This design was run with modified .lib files in place of the original ASAP7 PDK's. Gate delays, capacitances and power were changed (see the excerpt below), so these are not the results of the original ASAP7. The PDK's .lef, .gds and wire RC files are unchanged.

**src/rtl/split_guard_pkg.sv**
```systemverilog
//------------------------------------------------------------------------------
// split_guard_pkg
//   Shared types and constants for the registered address-decoding splitter:
//   FSM state encoding, err_code values and bus width helpers.
//   Revision: 1.0 - initial release
//------------------------------------------------------------------------------
`default_nettype none

package split_guard_pkg;

  typedef enum logic [1:0] {
    ST_IDLE = 2'd0,
    ST_BUSY = 2'd1,
    ST_RESP = 2'd2
  } state_t;

  typedef logic [1:0] err_code_t;

  localparam err_code_t ERR_NONE   = 2'b00;
  localparam err_code_t ERR_DECODE = 2'b01;
  localparam err_code_t ERR_TMO    = 2'b10;

  // Request is {valid, addr, wdata, wstrb}; one strobe bit per data byte.
  function automatic int bus_req_w(input int addr_w, input int data_w);
    return 1 + addr_w + data_w + data_w / 8;
  endfunction

  // Response is {rdata, ready}.
  function automatic int bus_resp_w(input int data_w);
    return data_w + 1;
  endfunction

  // Counter width able to hold 0..limit; at least one bit so a disabled
  // timeout still yields a legal vector.
  function automatic int cnt_w(input int limit);
    return (limit > 0) ? $clog2(limit + 1) : 1;
  endfunction

endpackage

`default_nettype wire

```
**src/rtl/split_guard_if.sv**
```systemverilog
//------------------------------------------------------------------------------
// split_guard_if
//   Bundle of the master-side and slave-side bus vectors around split_guard.
//   Ports (signals):
//     m_req   master request {valid, addr, wdata, wstrb}
//     m_resp  master response {rdata, ready}
//     s_req   N_SLAVES packed slave requests, slave i in slice i
//     s_resp  N_SLAVES packed slave responses, slave i in slice i
//   Modports:
//     master  the environment: drives m_req and the slave responses
//     slave   the splitter: consumes m_req/s_resp, drives m_resp/s_req
//   Revision: 1.0 - initial release
//------------------------------------------------------------------------------
`default_nettype none

interface split_guard_if #(
  parameter int N_SLAVES = 4,
  parameter int ADDR_W   = 32,
  parameter int DATA_W   = 32
) ();
  import split_guard_pkg::*;

  localparam int SEL_W   = $clog2(N_SLAVES);
  localparam int DADDR_W = ADDR_W - SEL_W;
  localparam int MREQ_W  = bus_req_w(ADDR_W, DATA_W);
  localparam int SREQ_W  = bus_req_w(DADDR_W, DATA_W);
  localparam int RESP_W  = bus_resp_w(DATA_W);

  logic [MREQ_W-1:0]          m_req;
  logic [RESP_W-1:0]          m_resp;
  logic [N_SLAVES*SREQ_W-1:0] s_req;
  logic [N_SLAVES*RESP_W-1:0] s_resp;

  modport master (output m_req, output s_resp, input m_resp, input s_req);
  modport slave  (input m_req, input s_resp, output m_resp, output s_req);

endinterface

`default_nettype wire

```
**src/rtl/bus_timeout.sv**
```systemverilog
//------------------------------------------------------------------------------
// bus_timeout
//   Saturating up-counter with synchronous clear, load and enable, plus an
//   expired flag raised while the count equals i_limit.
//   Ports:
//     clk, rst_n   clock, asynchronous active-low reset
//     i_clear      force count to zero (highest priority)
//     i_load       load i_load_val
//     i_enable     increment by one (saturates at all-ones, never wraps)
//     i_load_val   value for i_load
//     i_limit      compare value for o_expired
//     o_expired    count == i_limit
//   Revision: 1.0 - initial release
//------------------------------------------------------------------------------
`default_nettype none

module bus_timeout #(
  parameter int WIDTH = 8
) (
  input  wire logic             clk,
  input  wire logic             rst_n,
  input  wire logic             i_clear,
  input  wire logic             i_load,
  input  wire logic             i_enable,
  input  wire logic [WIDTH-1:0] i_load_val,
  input  wire logic [WIDTH-1:0] i_limit,
  output logic                  o_expired
);

  logic [WIDTH-1:0] r_count;

  always_ff @(posedge clk or negedge rst_n) begin
    if (!rst_n) begin
      r_count <= '0;
    end else if (i_clear) begin
      r_count <= '0;
    end else if (i_load) begin
      r_count <= i_load_val;
    end else if (i_enable && (r_count != {WIDTH{1'b1}})) begin
      r_count <= r_count + 1'b1;
    end
  end

  assign o_expired = (r_count == i_limit);

endmodule

`default_nettype wire

```
**src/rtl/split_guard.sv**
```systemverilog
//------------------------------------------------------------------------------
// split_guard
//   Registered address-decoding bus splitter. The route to the addressed slave
//   is held until that slave answers, so the response always comes from the
//   slave that took the request. Unmapped addresses and silent slaves produce
//   an ERR_DATA response instead of a hang.
//   Ports:
//     clk, rst_n   clock, asynchronous active-low reset
//     bus          split_guard_if.slave: m_req/s_resp in, m_resp/s_req out
//     err          one-cycle pulse with an error response
//     err_code     00 none, 01 decode, 10 timeout; held to next accept
//   Revision: 1.0 - initial release
//------------------------------------------------------------------------------
`default_nettype none

module split_guard
  import split_guard_pkg::*;
#(
  parameter int               N_SLAVES = 4,
  parameter int               ADDR_W   = 32,
  parameter int               DATA_W   = 32,
  parameter int               TIMEOUT  = 256,
  parameter logic [DATA_W-1:0] ERR_DATA = 32'hDEADBEEF
) (
  input  wire logic      clk,
  input  wire logic      rst_n,
  split_guard_if.slave   bus,
  output logic           err,
  output err_code_t      err_code
);

  localparam int c_SEL_W   = $clog2(N_SLAVES);
  localparam int c_DADDR_W = ADDR_W - c_SEL_W;
  localparam int c_WSTRB_W = DATA_W / 8;
  localparam int c_MREQ_W  = bus_req_w(ADDR_W, DATA_W);
  localparam int c_SREQ_W  = bus_req_w(c_DADDR_W, DATA_W);
  localparam int c_RESP_W  = bus_resp_w(DATA_W);
  localparam int c_TMO_W   = cnt_w(TIMEOUT);
  localparam logic [c_TMO_W-1:0] c_TMO_LIMIT =
    c_TMO_W'((TIMEOUT > 0) ? TIMEOUT - 1 : 0);

  // Master request fields
  logic                 w_m_valid;
  logic [ADDR_W-1:0]    w_m_addr;
  logic [DATA_W-1:0]    w_m_wdata;
  logic [c_WSTRB_W-1:0] w_m_wstrb;
  logic [c_SEL_W-1:0]   w_sel;
  logic                 w_sel_ok;

  assign w_m_valid = bus.m_req[c_MREQ_W-1];
  assign w_m_addr  = bus.m_req[c_MREQ_W-2 -: ADDR_W];
  assign w_m_wdata = bus.m_req[c_WSTRB_W +: DATA_W];
  assign w_m_wstrb = bus.m_req[c_WSTRB_W-1:0];
  assign w_sel     = w_m_addr[ADDR_W-1 -: c_SEL_W];
  // N_SLAVES need not be a power of two, so the top select codes may be holes.
  assign w_sel_ok  = (int'(w_sel) < N_SLAVES);

  // FSM and captured request/response
  state_t                r_state;
  logic [c_SEL_W-1:0]    r_sel;
  logic [c_DADDR_W-1:0]  r_addr;
  logic [DATA_W-1:0]     r_wdata;
  logic [c_WSTRB_W-1:0]  r_wstrb;
  logic [DATA_W-1:0]     r_rdata;
  logic                  r_err;
  err_code_t             r_err_code;

  // Response of the selected slave; others are never looked at.
  logic                  w_sel_ready;
  logic [DATA_W-1:0]     w_sel_rdata;

  always_comb begin
    w_sel_ready = 1'b0;
    w_sel_rdata = '0;
    for (int i = 0; i < N_SLAVES; i++) begin
      if (r_sel == c_SEL_W'(i)) begin
        w_sel_ready = bus.s_resp[i*c_RESP_W];
        w_sel_rdata = bus.s_resp[i*c_RESP_W+1 +: DATA_W];
      end
    end
  end

  // Slave requests come purely from registers; only the routed slice is live.
  logic [N_SLAVES*c_SREQ_W-1:0] w_s_req;

  always_comb begin
    w_s_req = '0;
    if (r_state == ST_BUSY) begin
      for (int i = 0; i < N_SLAVES; i++) begin
        if (r_sel == c_SEL_W'(i)) begin
          w_s_req[i*c_SREQ_W +: c_SREQ_W] = {1'b1, r_addr, r_wdata, r_wstrb};
        end
      end
    end
  end

  assign bus.s_req  = w_s_req;
  assign bus.m_resp = {r_rdata, (r_state == ST_RESP)};
  assign err        = (r_state == ST_RESP) && r_err;
  assign err_code   = r_err_code;

  // Timeout: count is held at zero outside BUSY, so the first BUSY cycle
  // sees 0 and the last permitted cycle sees TIMEOUT-1.
  logic w_tmo_clear;
  logic w_tmo_en;
  logic w_tmo_expired;
  logic w_tmo_hit;

  assign w_tmo_clear = (r_state != ST_BUSY);
  assign w_tmo_en    = (r_state == ST_BUSY) && !w_sel_ready;
  assign w_tmo_hit   = (TIMEOUT != 0) && w_tmo_expired;

  bus_timeout #(
    .WIDTH (c_TMO_W)
  ) u_tmo (
    .clk        (clk),
    .rst_n      (rst_n),
    .i_clear    (w_tmo_clear),
    .i_load     (1'b0),
    .i_enable   (w_tmo_en),
    .i_load_val ({c_TMO_W{1'b0}}),
    .i_limit    (c_TMO_LIMIT),
    .o_expired  (w_tmo_expired)
  );

  always_ff @(posedge clk or negedge rst_n) begin
    if (!rst_n) begin
      r_state    <= ST_IDLE;
      r_sel      <= '0;
      r_addr     <= '0;
      r_wdata    <= '0;
      r_wstrb    <= '0;
      r_rdata    <= '0;
      r_err      <= 1'b0;
      r_err_code <= ERR_NONE;
    end else begin
      case (r_state)
        ST_IDLE: begin
          if (w_m_valid) begin
            if (w_sel_ok) begin
              r_sel      <= w_sel;
              r_addr     <= w_m_addr[c_DADDR_W-1:0];
              r_wdata    <= w_m_wdata;
              r_wstrb    <= w_m_wstrb;
              r_err      <= 1'b0;
              r_err_code <= ERR_NONE;
              r_state    <= ST_BUSY;
            end else begin
              r_rdata    <= ERR_DATA;
              r_err      <= 1'b1;
              r_err_code <= ERR_DECODE;
              r_state    <= ST_RESP;
            end
          end
        end
        ST_BUSY: begin
          // Ready in the final permitted cycle beats the timeout.
          if (w_sel_ready) begin
            r_rdata <= w_sel_rdata;
            r_err   <= 1'b0;
            r_state <= ST_RESP;
          end else if (w_tmo_hit) begin
            r_rdata    <= ERR_DATA;
            r_err      <= 1'b1;
            r_err_code <= ERR_TMO;
            r_state    <= ST_RESP;
          end
        end
        ST_RESP: begin
          // m valid is deliberately not sampled here: the master may still be
          // holding the request it just got an answer for.
          r_state <= ST_IDLE;
        end
        default: r_state <= ST_IDLE;
      endcase
    end
  end

endmodule

`default_nettype wire

```
**src/flat_wrapper.sv**
```systemverilog
// flat-port wrapper written by rule: the top's interface ports become plain ports
module split_guard_flat import split_guard_pkg::*;
#(
  parameter int               N_SLAVES = 4,
  parameter int               ADDR_W   = 32,
  parameter int               DATA_W   = 32,
  parameter int               TIMEOUT  = 256,
  parameter logic [DATA_W-1:0] ERR_DATA = 32'hDEADBEEF
)
  (clk, rst_n, err, err_code, bus_m_req, bus_s_resp, bus_m_resp, bus_s_req);
  split_guard_if #(.N_SLAVES(N_SLAVES), .ADDR_W(ADDR_W), .DATA_W(DATA_W)) bus_i ();
  input  wire logic clk;
  input  wire logic rst_n;
  output logic err;
  output err_code_t err_code;
  input wire logic [$bits(bus_i.m_req)-1:0] bus_m_req;
  input wire logic [$bits(bus_i.s_resp)-1:0] bus_s_resp;
  output wire logic [$bits(bus_i.m_resp)-1:0] bus_m_resp;
  output wire logic [$bits(bus_i.s_req)-1:0] bus_s_req;
  assign bus_i.m_req = bus_m_req;
  assign bus_i.s_resp = bus_s_resp;
  assign bus_m_resp = bus_i.m_resp;
  assign bus_s_req = bus_i.s_req;
  split_guard #(.N_SLAVES(N_SLAVES), .ADDR_W(ADDR_W), .DATA_W(DATA_W), .TIMEOUT(TIMEOUT), .ERR_DATA(ERR_DATA)) u_core (.clk(clk), .rst_n(rst_n), .bus(bus_i), .err(err), .err_code(err_code));
endmodule
```
**config.mk**
```make
export PLATFORM = asap7
export DESIGN_NAME = split_guard_flat
export DESIGN_NICKNAME = d
export VERILOG_FILES = /design/src/rtl/split_guard_pkg.sv /design/src/rtl/split_guard_if.sv /design/src/rtl/bus_timeout.sv /design/src/rtl/split_guard.sv /design/src/flat_wrapper.sv
export SDC_FILE = /design/constraint.sdc
export NUM_CORES = 1
export LEC_CHECK = 0
export ABC_AREA = 1
export BC_NLDM_LIB_FILES = /design/modified/asap7sc7p5t_AO_RVT_FF_nldm_211120.lib /design/modified/asap7sc7p5t_INVBUF_RVT_FF_nldm_220122.lib /design/modified/asap7sc7p5t_OA_RVT_FF_nldm_211120.lib /design/modified/asap7sc7p5t_SIMPLE_RVT_FF_nldm_211120.lib /design/modified/asap7sc7p5t_SEQ_RVT_FF_nldm_220123.lib
export BUFFER_PORTS_ARGS = -buffer_cell BUFx4_ASAP7_75t_R
export CAP_MARGIN = 5
export CORE_MARGIN = 1
export CORE_UTILIZATION = 53
export CORNER = BC
export DETAILED_ROUTE_END_ITERATION = 10
export GPL_ROUTABILITY_DRIVEN = 0
export MAX_ROUTING_LAYER = M5
export PLACE_DENSITY_LB_ADDON = 0.15
export SLEW_MARGIN = 20
export SYNTH_ARGS = -nofsm -noshare
export SYNTH_HDL_FRONTEND = slang
export SYNTH_SLANG_ARGS = --single-unit
```
**constraint.sdc**
```tcl
# times in ps, capacitances in fF
create_clock -name clk -period 260 [get_ports clk]
set_input_delay 13 -clock clk [delete_from_list [all_inputs] [get_ports clk]]
set_output_delay 13 -clock clk [all_outputs]
set_load 2 [all_outputs]
```
**asap7_excerpts/config.mk**
```make
# From asap7/config.mk (excerpt)
# A value set with ?= is a default, which the design's own settings replace.
export DONT_USE_CELLS          = *x1p*_ASAP7* *xp*_ASAP7*
export DONT_USE_CELLS          += SDF* ICG*
export MIN_ROUTING_LAYER       ?= M2
export MIN_CLK_ROUTING_LAYER   ?= M4
export MAX_ROUTING_LAYER       ?= M7
```
**asap7_excerpts/tech.lef**
```lef
# From asap7/lef/asap7_tech_1x_201209.lef (excerpt)
LAYER M2
  TYPE ROUTING ;
  DIRECTION HORIZONTAL ;
  WIDTH 0.018 ;
  PITCH 0.045 0.036 ;
END M2
LAYER M3
  TYPE ROUTING ;
  DIRECTION VERTICAL ;
  PITCH 0.036 ;
  WIDTH 0.018 ;
END M3
LAYER M4
  TYPE ROUTING ;
  DIRECTION HORIZONTAL ;
  PITCH 0.048 ;
  WIDTH 0.024 ;
END M4
LAYER M5
  TYPE ROUTING ;
  DIRECTION VERTICAL ;
  PITCH 0.048 ;
  WIDTH 0.024 ;
END M5
LAYER M6
  TYPE ROUTING ;
  DIRECTION HORIZONTAL ;
  PITCH 0.064 ;
  WIDTH 0.032 ;
END M6
LAYER M7
  TYPE ROUTING ;
  DIRECTION VERTICAL ;
  PITCH 0.064 ;
  WIDTH 0.032 ;
  TYPE ROUTING ;
  DIRECTION VERTICAL ;
END M7
# From asap7/lef/asap7sc7p5t_28_R_1x_220121a.lef (excerpt)
SITE asap7sc7p5t
  CLASS CORE ;
  SIZE 0.054 BY 0.270 ;
END asap7sc7p5t
```
**asap7_excerpts/setRC.tcl**
```tcl
# From asap7/setRC.tcl (excerpt)
# kohm/um and fF/um, for estimates until the routed wires are extracted.
set_layer_rc -layer M2 -resistance 4.62311E-02 -capacitance 1.84542E-01
set_layer_rc -layer M3 -resistance 3.63251E-02 -capacitance 1.53955E-01
set_layer_rc -layer M4 -resistance 2.03083E-02 -capacitance 1.89434E-01
set_layer_rc -layer M5 -resistance 1.93005E-02 -capacitance 1.71593E-01
set_layer_rc -layer M6 -resistance 1.18619E-02 -capacitance 1.76146E-01
set_layer_rc -layer M7 -resistance 1.25311E-02 -capacitance 1.47030E-01
set_wire_rc -signal -resistance 3.23151E-02 -capacitance 1.73323E-01
set_wire_rc -clock -resistance 5.13971E-02 -capacitance 1.44549E-01
```
**asap7_excerpts/modified/cells.lib**
```liberty
/* modified .lib (not the original values) */
/* Excerpt of the modified library that the flow read. Cells: for some kinds of gate, the type with
   the most total area after synthesis of run 1. Some cells of the worst setup path after layout of
   run 1 are included. Some of that path's arcs have their delay table, with only the index points
   near the path's slews and loads. Further tables are examples, with their first few index points
   only. All files have the units and conditions of the first. Other cells, attributes and tables
   are omitted. */
/* /design/modified/asap7sc7p5t_AO_RVT_FF_nldm_211120.lib (modified) */
library (asap7sc7p5t_AO_RVT_FF_nldm_211120) {
  delay_model : table_lookup;
  capacitive_load_unit (1,ff);
  leakage_power_unit : "1pW";
  time_unit : "1ps";
  voltage_unit : "1V";
  nom_voltage : 0.77;
  lu_table_template (delay_template_7x7_x1) {
    variable_1 : input_net_transition;
    variable_2 : total_output_net_capacitance;
  }
  cell (AO21x1_ASAP7_75t_R) {
    area : 0.08748;
    leakage_power () {
      value : 33.6262;
    }
    pin (Y) {
      direction : output;
      function : "(A1 * A2) + (B)";
      timing () {
        related_pin : "A1";
        timing_sense : positive_unate;
        timing_type : combinational;
        cell_rise (delay_template_7x7_x1) {
          index_1 ("5, 10, 20");
          index_2 ("0.72, 1.44, 2.88");
          values ( \
            "10.5827, 12.535, 16.0319", \
            "11.3363, 13.2917, 16.7839", \
            "12.5839, 14.5751, 18.1045" \
          );
        }
      }
    }
    pin (A1) {
      direction : input;
      capacitance : 0.496006;
    }
    pin (A2) {
      direction : input;
      capacitance : 0.507338;
    }
    pin (B) {
      direction : input;
      capacitance : 0.50757;
    }
  }
}
/* /design/modified/asap7sc7p5t_INVBUF_RVT_FF_nldm_220122.lib (modified) */
library (asap7sc7p5t_INVBUF_RVT_FF_nldm_211120) {
  lu_table_template (delay_template_7x7_x1) {
    variable_1 : input_net_transition;
    variable_2 : total_output_net_capacitance;
  }
  cell (BUFx2_ASAP7_75t_R) {
    area : 0.0729;
    leakage_power () {
      value : 49.5778;
    }
    pin (Y) {
      direction : output;
      function : "A";
    }
    pin (A) {
      direction : input;
      capacitance : 0.611665;
    }
  }
  cell (BUFx6f_ASAP7_75t_R) {
    area : 0.1458;
    pin (Y) {
      direction : output;
      function : "A";
      timing () {
        related_pin : "A";
        timing_sense : positive_unate;
        timing_type : combinational;
        cell_rise (delay_template_7x7_x1) {
          index_1 ("40, 80");
          index_2 ("23.04, 46.08");
          values ( \
            "21.4177, 29.1852", \
            "24.9085, 32.5822" \
          );
        }
      }
    }
    pin (A) {
      direction : input;
      capacitance : 1.41315;
    }
  }
  cell (INVx1_ASAP7_75t_R) {
    area : 0.04374;
    leakage_power () {
      value : 21.2005;
    }
    pin (Y) {
      direction : output;
      function : "!A";
      timing () {
        related_pin : "A";
        timing_sense : negative_unate;
        timing_type : combinational;
        cell_rise (delay_template_7x7_x1) {
          index_1 ("10, 20");
          index_2 ("1.44, 2.88, 5.76, 11.52");
          values ( \
            "7.80744, 11.2035, 17.9671, 31.3899", \
            "10.2836, 14.3061, 21.0733, 34.4534" \
          );
        }
      }
    }
    pin (A) {
      direction : input;
      capacitance : 0.594833;
    }
  }
}
/* /design/modified/asap7sc7p5t_OA_RVT_FF_nldm_211120.lib (modified) */
library (asap7sc7p5t_OA_RVT_FF_nldm_211120) {
  lu_table_template (delay_template_7x7_x1) {
    variable_1 : input_net_transition;
    variable_2 : total_output_net_capacitance;
  }
  cell (OAI21x1_ASAP7_75t_R) {
    area : 0.11664;
    leakage_power () {
      value : 62.2707;
    }
    pin (Y) {
      direction : output;
      function : "(!A1 * !A2) + (!B)";
      timing () {
        related_pin : "A1";
        timing_sense : negative_unate;
        timing_type : combinational;
        cell_rise (delay_template_7x7_x1) {
          index_1 ("5, 10, 20");
          index_2 ("0.72, 1.44, 2.88");
          values ( \
            "9.53012, 11.925, 16.5587", \
            "11.4119, 13.7692, 18.4171", \
            "14.5524, 17.4681, 22.4469" \
          );
        }
      }
    }
    pin (A1) {
      direction : input;
      capacitance : 1.33835;
    }
    pin (A2) {
      direction : input;
      capacitance : 1.16523;
    }
    pin (B) {
      direction : input;
      capacitance : 1.4892;
    }
  }
}
/* /design/modified/asap7sc7p5t_SIMPLE_RVT_FF_nldm_211120.lib (modified) */
library (asap7sc7p5t_SIMPLE_RVT_FF_nldm_250407) {
  lu_table_template (delay_template_7x7) {
    variable_1 : input_net_transition;
    variable_2 : total_output_net_capacitance;
  }
  power_lut_template (power_template_7x7) {
    variable_1 : input_transition_time;
    variable_2 : total_output_net_capacitance;
  }
  cell (AND3x1_ASAP7_75t_R) {
    area : 0.08748;
    cell_leakage_power : 34.1756;
    leakage_power () {
      value : 34.1756;
    }
    pin (Y) {
      direction : output;
      function : "(A * B * C)";
      timing () {
        related_pin : "A";
        timing_sense : positive_unate;
        timing_type : combinational;
        cell_rise (delay_template_7x7) {
          index_1 ("40, 80");
          index_2 ("0.72, 1.44");
          values ( \
            "31.6333, 35.2118", \
            "38.2082, 41.8235" \
          );
        }
      }
    }
    pin (A) {
      direction : input;
      capacitance : 0.633722;
    }
    pin (B) {
      direction : input;
      capacitance : 0.594074;
    }
    pin (C) {
      direction : input;
      capacitance : 0.626054;
    }
  }
  cell (NAND2x1_ASAP7_75t_R) {
    area : 0.08748;
    cell_leakage_power : 51.8462;
    leakage_power () {
      value : 51.8462;
    }
    pin (Y) {
      direction : output;
      function : "(!A) + (!B)";
      internal_power () {
        related_pin : "B";
        rise_power (power_template_7x7) {
          index_1 ("5, 10");
          index_2 ("0.72, 1.44, 2.88");
          values ( \
            "0.181294, 0.198213, 0.213694", \
            "0.165351, 0.18003, 0.197104" \
          );
        }
      }
    }
    pin (A) {
      direction : input;
      capacitance : 0.820025;
    }
    pin (B) {
      direction : input;
      capacitance : 0.821218;
    }
  }
  cell (NAND2x2_ASAP7_75t_R) {
    area : 0.1458;
    pin (Y) {
      direction : output;
      function : "(!A) + (!B)";
      timing () {
        related_pin : "B";
        timing_sense : negative_unate;
        timing_type : combinational;
        cell_fall (delay_template_7x7) {
          index_1 ("20, 40");
          index_2 ("5.76, 11.52, 23.04");
          values ( \
            "12.0263, 17.3533, 27.4373", \
            "15.1189, 21.9799, 32.7503" \
          );
        }
      }
    }
    pin (A) {
      direction : input;
      capacitance : 1.59531;
    }
    pin (B) {
      direction : input;
      capacitance : 1.68854;
    }
  }
  cell (NOR2x1_ASAP7_75t_R) {
    area : 0.08748;
    cell_leakage_power : 38.992;
    leakage_power () {
      value : 38.992;
    }
    pin (Y) {
      direction : output;
      function : "(!A * !B)";
      timing () {
        related_pin : "A";
        timing_sense : negative_unate;
        timing_type : combinational;
        cell_rise (delay_template_7x7) {
          index_1 ("5, 10, 20");
          index_2 ("0.72, 1.44");
          values ( \
            "7.00172, 8.95111", \
            "8.25938, 10.271", \
            "9.87965, 12.278" \
          );
        }
      }
      internal_power () {
        related_pin : "B";
        rise_power (power_template_7x7) {
          index_1 ("5, 10, 20");
          index_2 ("0.72, 1.44");
          values ( \
            "0.466222, 0.476996", \
            "0.454242, 0.463178", \
            "0.452126, 0.456659" \
          );
        }
      }
    }
    pin (A) {
      direction : input;
      capacitance : 1.15481;
    }
    pin (B) {
      direction : input;
      capacitance : 1.17044;
    }
  }
  cell (OR4x1_ASAP7_75t_R) {
    area : 0.10206;
    cell_leakage_power : 27.9989;
    leakage_power () {
      value : 27.9989;
    }
    pin (Y) {
      direction : output;
      function : "(A) + (B) + (C) + (D)";
      timing () {
        related_pin : "A";
        timing_sense : positive_unate;
        timing_type : combinational;
        cell_rise (delay_template_7x7) {
          index_1 ("5, 10");
          index_2 ("0.72, 1.44");
          values ( \
            "8.55874, 10.3259", \
            "9.78163, 11.5509" \
          );
        }
      }
    }
    pin (A) {
      direction : input;
      capacitance : 0.492698;
    }
    pin (B) {
      direction : input;
      capacitance : 0.460234;
    }
    pin (C) {
      direction : input;
      capacitance : 0.459251;
    }
    pin (D) {
      direction : input;
      capacitance : 0.472832;
    }
  }
  cell (TIEHIx1_ASAP7_75t_R) {
    area : 0.04374;
    cell_leakage_power : 0.345938;
    leakage_power () {
      value : 0.345938;
    }
    pin (H) {
      direction : output;
      function : "1";
    }
  }
  cell (XOR2x2_ASAP7_75t_R) {
    area : 0.16038;
    cell_leakage_power : 116.713;
    leakage_power () {
      value : 116.713;
    }
    pin (Y) {
      direction : output;
      function : "(A * !B) + (!A * B)";
      timing () {
        related_pin : "A";
        timing_sense : non_unate;
        timing_type : combinational;
        cell_rise (delay_template_7x7) {
          index_1 ("5, 10, 20");
          index_2 ("1.44, 2.88, 5.76");
          values ( \
            "25.5833, 28.4465, 33.3205", \
            "27.2084, 30.0762, 34.9492", \
            "30.0346, 32.9048, 37.7809" \
          );
        }
      }
    }
    pin (A) {
      direction : input;
      capacitance : 0.955993;
    }
    pin (B) {
      direction : input;
      capacitance : 1.03847;
    }
  }
}
/* /design/modified/asap7sc7p5t_SEQ_RVT_FF_nldm_220123.lib (modified) */
library (asap7sc7p5t_SEQ_RVT_FF_nldm_220123) {
  lu_table_template (delay_template_7x7) {
    variable_1 : input_net_transition;
    variable_2 : total_output_net_capacitance;
  }
  power_lut_template (passive_power_template_7x1) {
    variable_1 : input_transition_time;
  }
  cell (DFFASRHQNx1_ASAP7_75t_R) {
    area : 0.37908;
    leakage_power () {
      value : 154.444;
    }
    pin (QN) {
      direction : output;
      function : "IQN";
      timing () {
        related_pin : "CLK";
        timing_sense : non_unate;
        timing_type : rising_edge;
        cell_fall (delay_template_7x7) {
          index_1 ("5, 10");
          index_2 ("1.44, 2.88");
          values ( \
            "31.5437, 36.4701", \
            "32.7428, 37.6697" \
          );
        }
      }
    }
    pin (CLK) {
      direction : input;
      capacitance : 0.432711;
      internal_power () {
        when : "(!D * !RESETN * !SETN * !QN)";
        rise_power (passive_power_template_7x1) {
          index_1 ("5, 10");
          values ( \
            "0.30774, 0.303287" \
          );
        }
      }
    }
    pin (D) {
      direction : input;
      capacitance : 0.536149;
    }
    pin (RESETN) {
      direction : input;
      capacitance : 0.690502;
    }
    pin (SETN) {
      direction : input;
      capacitance : 1.00144;
    }
    ff (IQN,IQNN) {
      clear : "!SETN";
      clocked_on : "CLK";
      next_state : "!D";
      preset : "!RESETN";
    }
  }
}
```
(results with the modified .lib)
Cells and area after synthesis of run 1, for the excerpt's cell types
{ "synth_cells_by_type": {"columns": ["lib_cell", "n", "area_um2"], "rows": [
  ["DFFASRHQNx1", 113, 42.836],
  ["NAND2x1", 330, 28.868],
  ["NOR2x1", 176, 15.396],
  ["AND3x1", 132, 11.547],
  ["INVx1", 203, 8.879],
  ["AO21x1", 73, 6.386],
  ["NAND2x2", 33, 4.811],
  ["BUFx2", 51, 3.718],
  ["BUFx6f", 13, 1.895],
  ["XOR2x2", 3, 0.481],
  ["OAI21x1", 4, 0.467],
  ["OR4x1", 3, 0.306],
  ["TIEHIx1", 1, 0.044],
  ["types not in the excerpt (14)", 101, 12.787],
  ["all cells", 1236, 138.423]
]} }

Worst setup path after layout of run 1, arc by arc
Extracted parasitics: loads include the wires, and delays are computed at the effective capacitance, not at the whole load.
{ "layout_path_start": {"path_kind": "reg2out", "launch_clock_arrival_ps": 44.5} }
{ "layout_arcs": {"columns": ["lib_cell", "pins", "edges", "input_wire_delay_ps", "in_slew_ps", "load_fF", "cell_delay_ps", "out_arrival_ps"], "rows": [
  ["DFFASRHQNx1", "CLK->QN", "rise->fall", 0.0, 7.4, 1.58, 32.6, 77.1],
  ["INVx1", "A->Y", "fall->rise", 0.1, 15.6, 3.23, 13.7, 90.9],
  ["NAND2x2", "B->Y", "rise->fall", 0.2, 20.4, 10.75, 14.9, 106.0],
  ["INVx2", "A->Y", "fall->rise", 0.9, 28.0, 22.04, 32.6, 139.4],
  ["BUFx6f", "A->Y", "rise->rise", 5.3, 68.4, 31.83, 21.8, 166.5],
  ["AND3x1", "A->Y", "rise->rise", 11.5, 45.3, 1.19, 34.8, 212.8],
  ["BUFx4", "A->Y", "rise->rise", 0.2, 18.2, 2.39, 15.9, 228.9]
]} }
{ "layout_path_end": {"t_arrival_ps": 229.2, "required_ps": 247.0, "setup_slack_ps": 17.8} }

(results with the modified .lib)
==> flow_metrics.tcl, run 1 <==
set metrics [dict create \
    grt_start_max_net_pins 114 \
    finalHoldViolations 1 \
    synth_comb_area_leader "simple AND/OR/NAND/NOR gates" \
    p_leak_nw 84.20 \
    synthXorXnorAreaFrac_pct 0.3476 \
    slew_viol_final 0 \
    drc 0 \
    h-tree-depth 4 \
    grt_pass1_vias 12600 \
    grt.total_usage_pct 20.49 \
    wl_m2_mm 1.316 \
    max-vdd-ir-drop_mv 13.43 \
    layout_common_cells "506 x BUFx4, 330 x NAND2x1, 204 x INVx1, 204 x BUFx2, 175 x NOR2x1" \
    wire_per_inst_um 2.035 \
    area_delta_synth_final_pct 54.23 \
    path_clk_slew_ps 8 \
    cp-end-kind "output pin" \
    yosysSeqAreaShare_pct 30.95 \
    drt_iter0_drc 373 \
    die_area_um2 329.8 \
    critPathRequiredTime_ps 247 \
    ant_nets 0 \
    yosys-top-cells-area "DFFASRHQNx1 31%, NAND2x1 21%, NOR2x1 11%" \
    cp_data_arrival_time_ps 229 \
    yosysTopAreaCell "DFFASRHQNx1" \
    grt_pass1_wl_mm 6.577 \
    fin_setup_tns_ps 0 \
    drt-total-wl_mm 4.373 \
    m3_length_mm 2.068 \
    clk_latency_ps 45 \
    core-area_um2 256.3 \
    drive_above_1_share_pct 40.23 \
    die_y_um 18.16 \
    cts.sinks 113 \
    r2r-start "u_core.r_state[0]$_DFFE_PN0P_" \
    die_w_um 18.16 \
    clk_path_buf_depth 2 \
    worstSetupPathType "flop to output pin" \
    fin_skew_ps 3.178 \
    status "complete, but fails checks" \
    routed-wl-m4_um 756 \
    max_freq_mhz 4128 \
    violations "negative hold slack" \
    final_common_cell "BUFx4" \
    synth_adder_area_share_pct 0 \
    ys_seq_elements 113 \
    fin_crit_sh_pct 93.16 \
    dp_cells 1911 \
    max_stage_delay_ps 35 \
    ios 507 \
    fin_crit_ps 242.2 \
    synth_top_area_share_pct 30.95 \
    path_max_fanout 42 \
    drv_cap 0 \
    initial_core_util_pct 54.00 \
    cts_root_buffer "BUFx4" \
    row_count 59 \
    place.detailed.hpwl_mm 3.321 \
    hp-class "input port to async pin" \
    viasPerCell 6.163 \
    diodes 0 \
    tightest_slew_ps 120.9 \
    pwr_density_cell_mw_per_mm2 24930 \
    finalSetupViolations 0 \
    numCtsBuffers 17 \
    utilization_pct 83.28 \
    crit_path_start_kind "flop" \
    rsz0062_at_grt "false" \
    port_buffers 505 \
    tritoncts "built" \
    dr.pass1.iters 4 \
    slew_headroom_pct 62.23 \
    hold_ws_ps -0.03109 \
    final_cell_count_no_fill 2149 \
    postCtsResizedCells 0 \
    synth_cells 1236 \
    avgSynthCellArea_um2 0.1120 \
    yosysWarnings 1 \
    fin_nets 2221 \
    path_cells "INVx1 -> NAND2x2 -> INVx2 -> BUFx6f -> AND3x1 -> BUFx4" \
    synth_simple_gate_area_share_pct 49.38 \
    nFillCells 1257 \
    vias 13240 \
    synth-compound-area-share_pct 7.162 \
    synth_cell_types 27 \
    cp_slowest_cell "AND3x1" \
    syn_area_um2 138.4 \
    crit_start "u_core.r_state[0]$_DFFE_PN0P_" \
    overflow 0 \
]
==> layout make-up <==
class	instances	area [um^2]	area share (%)
Multi-Input combinational cell	828	78.80	36.91
Timing Repair Buffer	737	69.62	32.61
Sequential cell	113	42.84	20.06
Inverter	207	9.215	4.316
Tie cell	114	4.986	2.336
Clock buffer	20	3.805	1.782
Tap cell	118	3.441	1.612
Clock inverter	12	0.7873	0.3688
==> cells in the mapped netlist <==
cell and count:
BUFx2 51, INVx4 1, BUFx3 20, AO21x1 73, INVx3 1, NAND2x1 330, OA21x2 1, TIEHIx1 1
INVx1 203, OR2x2 1, NAND2x2 33, DFFASRHQNx1 113, TIELOx1 1, BUFx4f 2, AOI22x1 1, BUFx6f 13
AND3x1 132, OAI21x1 4, INVx2 2, AOI21x1 23, AND2x2 2, OR4x1 3, NAND3x1 41, NOR2x2 4
XOR2x2 3, AO22x1 1, NOR2x1 176
==> worst max-delay path: cells and delay by family, from the launching register on <==
kind,cells,cell delay (ps)
buffers and inverters,4,84
and+or+nand+nor,2,50
DFF,1,33
==> where the power goes <==
group          switching [mW]  internal (mW)  total [mW]  leakage, nW
registers               0.296          0.994        1.29         10.4
clock network           0.273          0.271       0.544         2.37
logic                    2.22           1.26        3.49         71.4
==> kinds of logic (layout without fill, tap and decap cells) <==
group / Yosys count / in the layout
flip-flops: 113 / 113
buffers and inverters: 293 / 976
AND/OR/NAND/NOR: 722 / 722
other: 2 / 114
XOR/XNOR: 3 / 3
AO/OA/AOI/OAI: 103 / 103
==> through the flow <==
step	power [mW]	setup slack (ps)	instance area, um^2
finish	5.323	17.78	213.5
CTS	5.292	10.97	212.1
global placement	4.526	60.96	193.6
floorplan	3.809	102.9	143.3
detailed placement	4.567	58.12	193.6
global route	5.531	8.695	213.5
==> path summary, 6_finish.rpt <==
kind,cells past startpoint,slack (ps),to
worst min register to register,1,30,u_core.err_code[1]$_DFFE_PN0P_
max in group asynchronous,5,175,u_core.r_rdata[15]$_DFFE_PN0P_
min in group clk,7,3,u_core.r_rdata[24]$_DFFE_PN0P_
worst max register to register,7,60,u_core.r_rdata[25]$_DFFE_PN0P_
worst max-delay path,6,18,bus_s_req[189]
worst min-delay path,4,-0.03,u_core.r_addr[7]$_DFFE_PN0P_
==> metal layers <==
metal	part of all wire [%]	GRT usage (%)	vias up
M7	0	-	-
M6	0	-	0
M5	5.3	4.541	0
M4	17	8.280	235
M3	47	31.75	1189
M2	30	32.62	6662
M1	-	-	5158
==> what timing repair did <==
action	in CTS	in global routing
endpoints found under the setup margin	0	7
hold buffers	191	13
hold endpoints to repair	77	63
setup buffers	0	1
==> flip-flops by register name, summed over array words and instances, names as in the netlist <==
name and count:
u_core.u_tmo.r_count 9, u_core.r_wdata 32, u_core.r_sel 2, u_core.err_code 1, u_core.r_state 2, u_core.r_rdata 32
u_core.r_addr 30, u_core.r_err 1, u_core.r_wstrb 4
Note: power is estimated with default switching activity, not from simulation.
==> inputs of run 2 (changes only) <==
--- a/config.mk
+++ b/config.mk
@@ -19,4 +19,6 @@
 export SLEW_MARGIN = 20
 export SYNTH_ARGS = -nofsm -noshare
 export SYNTH_HDL_FRONTEND = slang
+export SYNTH_HIERARCHICAL = 1
+export SYNTH_MINIMUM_KEEP_SIZE = 0
 export SYNTH_SLANG_ARGS = --single-unit
(results with the modified .lib)
==> run 2 against run 1 <==
Effect of this change:
- critical path depth down 1
- sequential share of layout area up 0.26 points
- highest routed layer unchanged
- hold slack better by 0.53 ps
- combinational power down 2%
- the flow finishes with violations (max-slew violations)
- clock power up 8.1%
- sequential power up 8%
- utilization up 4.2 points
==> flow_metrics.tcl, run 2 <==
set metrics [dict create \
    status "complete, but fails checks" \
    violations "max-slew violations" \
    clk_latency_ps 45 \
    wl_m2_mm 1.456 \
    drive_above_1_share_pct 46.85 \
    netlist_top_cells_count "198 x INVx1, 182 x NAND2x1, 175 x NOR2x1" \
    initial_core_util_pct 54.28 \
    area_delta_synth_final_pct 61.11 \
    hp-start "bus_s_resp[131]" \
    fin_area_um2 210.8 \
    avgSynthCellArea_um2 0.1171 \
    slew_viol_final 47 \
    vias 13600 \
    placed_cell_area_um2 186.0 \
    layout_common_cells "506 x BUFx4, 268 x BUFx2, 198 x INVx1" \
    synth_top_area_share_pct 32.74 \
    pre_cts_ws_ps 56.64 \
    drt_iter0_drc 384 \
    synth_cells 1117 \
    port_buffers 505 \
    grt_pass1_vias 12770 \
    wire_per_inst_um 2.232 \
    final.setup.worst_slack_ps 4.839 \
    drt-total-wl_mm 4.714 \
    grt_start_max_net_pins 114 \
    tightest_slew_ps 366.2 \
    max_freq_mhz 3919 \
    rsz0062_at_grt "false" \
    viasPerCell 6.441 \
    top_regs "u_core/r_rdata (32), u_core/r_wdata (32), u_core/r_addr (30)" \
    grt_pass1_wl_mm 7.060 \
    regToRegEndpoint "u_core/r_rdata[9]$_DFFE_PN0P_" \
    overflow 0 \
    whs_path_depth 7 \
    crit_path_start_kind "flop" \
    power_mw 5.390 \
    core-area_um2 241.0 \
    cp-end-kind "output pin" \
    dp_cells 1813 \
    hold_ws_ps 0.5032 \
    fin_setup_tns_ps 0 \
    tritoncts "built" \
    syn_area_um2 130.8 \
    path_max_fanout 51 \
    cp_data_arrival_time_ps 242 \
    die_y_um 17.71 \
    ant_nets 0 \
    slew_headroom_pct -14.44 \
    final_cell_count_no_fill 2112 \
    drc 0 \
    hp-class "input port to flop" \
    async_flop_share_pct 100.0 \
    critPathRequiredTime_ps 247 \
    yosysWarnings 34 \
    p_leak_nw 78.76 \
    drv_cap 0 \
    ys.flop_type "DFFASRHQNx1" \
    fin_crit_ps 255.2 \
    regToRegSetupSlack_ps 47 \
    yosysSeqAreaShare_pct 32.74 \
    fin_crit_sh_pct 98.14 \
    ys_seq_elements 113 \
    worstSetupPathType "flop to output pin" \
    die_w_um 17.71 \
    synth_most_common_cell "INVx1" \
    clk_path_buf_depth 2 \
    crit_start "u_core/r_sel[1]$_DFFE_PN0P_" \
    r2r_cells 7 \
    routed-wl-m4_um 627 \
    utilization_pct 87.45 \
    postCtsResizedCells 0 \
    finalHoldViolations 0 \
    cts_root_buffer "BUFx4" \
    max-vdd-ir-drop_mv 11.69 \
    yosys-top-cells-area "DFFASRHQNx1 33%, NAND2x1 12%, NOR2x1 12%" \
    row_count 57 \
    fin_nets 2191 \
    synth_cell_types 33 \
    cts.sinks 113 \
    r2r-start "u_core/r_sel[0]$_DFFE_PN0P_" \
    place.detailed.hpwl_mm 3.367 \
    finalSetupViolations 0 \
    h-tree-depth 4 \
    diodes 0 \
    path_clk_slew_ps 10 \
    pwr_density_cell_mw_per_mm2 25570 \
    die_area_um2 313.7 \
    numCtsBuffers 17 \
    ios 507 \
    fin_skew_ps 3.438 \
    grt.total_usage_pct 22.98 \
    nFillCells 1011 \
    m3_length_mm 2.376 \
    yosysTopAreaCell "DFFASRHQNx1" \
    worstHoldEndpoint "u_core/r_rdata[31]$_DFFE_PN0P_" \
    final_common_cell "BUFx4" \
    dr.pass1.iters 4 \
]
-- run 2: changes by cell type after synthesis, sizes merged, moves of 2 or more --
| cell | change |
|---|---|
| NAND2 | -153 |
| NAND3 | -34 |
| AO22 | +33 |
| AOI22 | +33 |
| BUF | -4 |
| INV | +4 |
| OAI21 | -4 |
| XNOR2 | +4 |
| AOI21 | -3 |
| OR4 | -3 |
| AO21 | +2 |
| OAI22 | +2 |
-- run 2: cell type report --
| class | count | area [um^2] | share of cell area, % |
|---|---|---|---|
| Clock buffer | 26 | 4.826 | 2.290 |
| Clock inverter | 3 | 0.1895 | 0.08993 |
| Inverter | 211 | 9.535 | 4.524 |
| Multi-Input combinational cell | 708 | 70.32 | 33.36 |
| Sequential cell | 113 | 42.84 | 20.32 |
| Tap cell | 114 | 3.324 | 1.577 |
| Tie cell | 138 | 6.036 | 2.864 |
| Timing Repair Buffer | 799 | 73.70 | 34.97 |
-- run 2: worst max-delay path by stage --
stage / slack [ps] / cells past startpoint / end
2_1_floorplan: 99 / 9 / u_core/r_rdata[10]$_DFFE_PN0P_
4_1_cts: 11 / 5 / bus_s_req[197]
3_3_place_gp: 60 / 5 / bus_s_req[198]
6_report: 5 / 5 / bus_s_req[108]
3_5_place_dp: 57 / 7 / u_core/r_rdata[12]$_DFFE_PN0P_
5_1_grt: 4 / 5 / bus_s_req[197]
-- run 2: kinds of logic (layout without fill, tap and decap cells) --
family / count (synthesis) / after routing / share of synthesized area [%]
and+or+nand+nor: 534 / 534 / 38.34
buffers and inverters: 293 / 1039 / 13.45
AOI/OAI and AO/OA: 167 / 167 / 14.51
DFF: 113 / 113 / 32.74
xor gates and xnor gates: 7 / 7 / 0.8581
other: 3 / 138 / 0.1003
-- run 2: metal layers --
metal  up-vias  track usage, %  share of wire (%)
M7           -               -                  0
M6           0               -                  0
M5           0           6.027                5.4
M4         282           6.608                 13
M3        1311           37.13                 50
M2        6963           36.37                 31
M1        5047               -                  -
-- run 2: where the power goes --
group | total (mW) | switching [mW] | internal [mW]
registers | 1.39 | 0.366 | 1.02
clock network | 0.588 | 0.262 | 0.327
logic | 3.41 | 2.09 | 1.32
total | 5.39 | 2.72 | 2.67
-- run 2: what timing repair did --
action                                 4_1_cts  5_1_grt
setup buffers                                0        2
endpoints found under the hold margin      105       13
setup endpoints to repair                    0       30
hold buffers                               255       13
-- run 2: worst max-delay path, stage by stage, from the launching register on --
cell	delay, ps
DFFASRHQNx1	53
INVx3	15
NOR2x2	11
BUFx3	19
AND3x1	42
BUFx4	16
==> inputs of run 3 (changes only) <==
--- a/config.mk
+++ b/config.mk
@@ -12,6 +12,7 @@
 export CORE_MARGIN = 1
 export CORE_UTILIZATION = 53
 export CORNER = BC
+export CTS_BUF_LIST = BUFx16f_ASAP7_75t_R
 export DETAILED_ROUTE_END_ITERATION = 10
 export GPL_ROUTABILITY_DRIVEN = 0
 export MAX_ROUTING_LAYER = M5
(results with the modified .lib)
==> run 3 against run 2 <==
Effect of this change:
- the flow now finishes without violations
- final area is 5.6% lower
- first-iteration DRC count is 4.7% lower
- utilization is 4.9 points lower
- fmax is 2.8% higher
- count of clock-buffer cells in the layout is 9 lower
- critical path type unchanged
- sequential share of layout area is 1.2 points higher
==> flow_metrics.tcl, run 3 (synthesis gave the netlist of run 2 again) <==
set metrics [dict create \
    status "completed" \
    drt_iter0_drc 366 \
    area_delta_synth_final_pct 52.16 \
    wl_m2_mm 1.427 \
    cp-end-kind "output pin" \
    h-tree-depth 4 \
    cts_root_buffer "BUFx16f" \
    max-vdd-ir-drop_mv 11.06 \
    topRoutingLayerUsed "M5" \
    wire_per_inst_um 2.188 \
    row_count 57 \
    fin_setup_tns_ps 0 \
    cp_data_arrival_time_ps 235 \
    tritoncts "built" \
    finalSetupViolations 0 \
    p_leak_nw 75.06 \
    routed-wl-m4_um 534 \
    diodes 0 \
    die_area_um2 313.7 \
    core-area_um2 241.0 \
    slew_viol_final 0 \
    fin_skew_ps 5.324 \
    clk_latency_ps 35 \
    pwr_density_cell_mw_per_mm2 26080 \
    grt.total_usage_pct 20.69 \
    tightest_slew_ps 239.2 \
    finalHoldViolations 0 \
    postCtsResizedCells 0 \
    grt_pass1_wl_mm 6.369 \
    dr.pass1.iters 4 \
    path_clk_slew_ps 6 \
    fin_crit_sh_pct 95.45 \
    fin_crit_ps 248.2 \
    rsz0062_at_grt "false" \
    die_y_um 17.71 \
    crit_path_start_kind "flop" \
    initial_core_util_pct 54.28 \
    slew_headroom_pct 25.26 \
    path_max_fanout 41 \
    grt_start_max_net_pins 114 \
    worstSetupPathType "flop to output pin" \
    place.detailed.hpwl_mm 3.367 \
    ctsHoldBuffers 94 \
    hold_ws_ps 1.231 \
    final_common_cell "BUFx4" \
    ios 507 \
    drc 0 \
    drt-total-wl_mm 4.239 \
    max_freq_mhz 4029 \
    dp_cells 1813 \
    register_area_um2 42.84 \
    postCtsSetupRepairBufs 0 \
    critPathRequiredTime_ps 247 \
    grt_pass1_vias 11370 \
    drv_cap 0 \
    vias 12440 \
    nFillCells 1214 \
    fin_nets 2016 \
    layout_common_cells "505 x BUFx4, 203 x INVx1, 182 x NAND2x1" \
    ant_nets 0 \
    final_cell_count_no_fill 1937 \
    clk_path_buf_depth 2 \
    multi_input_area_um2 70.32 \
    cts.sinks 113 \
    overflow 0 \
    viasPerCell 6.422 \
    numCtsBuffers 17 \
    top_regs "u_core/r_rdata (32), u_core/r_wdata (32), u_core/r_addr (30)" \
    m3_length_mm 2.033 \
    drive_above_1_share_pct 41.47 \
    port_buffers 505 \
    die_w_um 17.71 \
    hp-class "input port to flop" \
]
==> run 3: cell types whose count changed in the layout (fill, tap and decap cells not counted), sizes merged <==
| cell | delta |
|---|---|
| BUF | -184 |
| INV | +9 |
==> run 3: path summary, 6_finish.rpt <==
| kind | startpoint | to | slack (ps) | depth (start not counted) |
|---|---|---|---|---|
| worst min register to register | u_core/r_rdata[19]$_DFFE_PN0P_ | u_core/r_rdata[19]$_DFFE_PN0P_ | 29 | 1 |
| worst max register to register | u_core/r_sel[0]$_DFFE_PN0P_ | u_core/r_rdata[12]$_DFFE_PN0P_ | 49 | 7 |
| min in group asynchronous | rst_n | u_core/r_rdata[9]$_DFFE_PN0P_ | 2 | 3 |
| worst max-delay path | u_core/r_sel[0]$_DFFE_PN0P_ | bus_s_req[149] | 12 | 5 |
| worst min-delay path | bus_m_req[63] | u_core/r_addr[27]$_DFFE_PN0P_ | 1 | 3 |
| max in group asynchronous | rst_n | u_core/r_addr[25]$_DFFE_PN0P_ | 182 | 3 |
==> run 3: worst max-delay path, stage by stage (launching register included) <==
cell,delay [ps]
DFFASRHQNx1,54
INVx4,18
NOR2x2,33
BUFx6f,19
AND3x1,35
BUFx4,15
==> run 3: area by class of cell <==
class | count | area share (%)
clock buffer | 17 | 2.739
sequential | 113 | 21.52
clock inverter | 12 | 0.3223
tap | 114 | 1.670
multi-input combinational | 708 | 35.33
tie | 138 | 3.032
timing repair buffer | 624 | 30.60
inverter | 211 | 4.790
==> run 3: metrics by stage <==
step	power [mW]	setup WS, ps	utilization, %	instance area, um^2
after floorplan	3.707	99.49	-	136.7
after global placement	4.385	59.88	77.19	186.0
after detailed placement	4.425	56.64	77.19	186.0
after CTS	5.169	16.64	82.57	199.0
after global routing	5.368	0.6033	82.60	199.1
final	5.192	11.82	82.60	199.1
==> run 3: report_power, final <==
| group | leakage (nW) | switching (mW) | internal, mW |
|---|---|---|---|
| Combinational | 61.1 | 1.96 | 1.16 |
| Sequential | 10.6 | 0.360 | 1.02 |
| Clock | 3.37 | 0.298 | 0.392 |
| Total | 75.1 | 2.62 | 2.58 |
==> run 3: routing by layer <==
layer	GRT usage [%]	up-vias
M3	31.24	1134
M1	-	4696
M5	5.938	0
M2	34.84	6337
M4	6.091	273
M7	-	-
M6	-	0
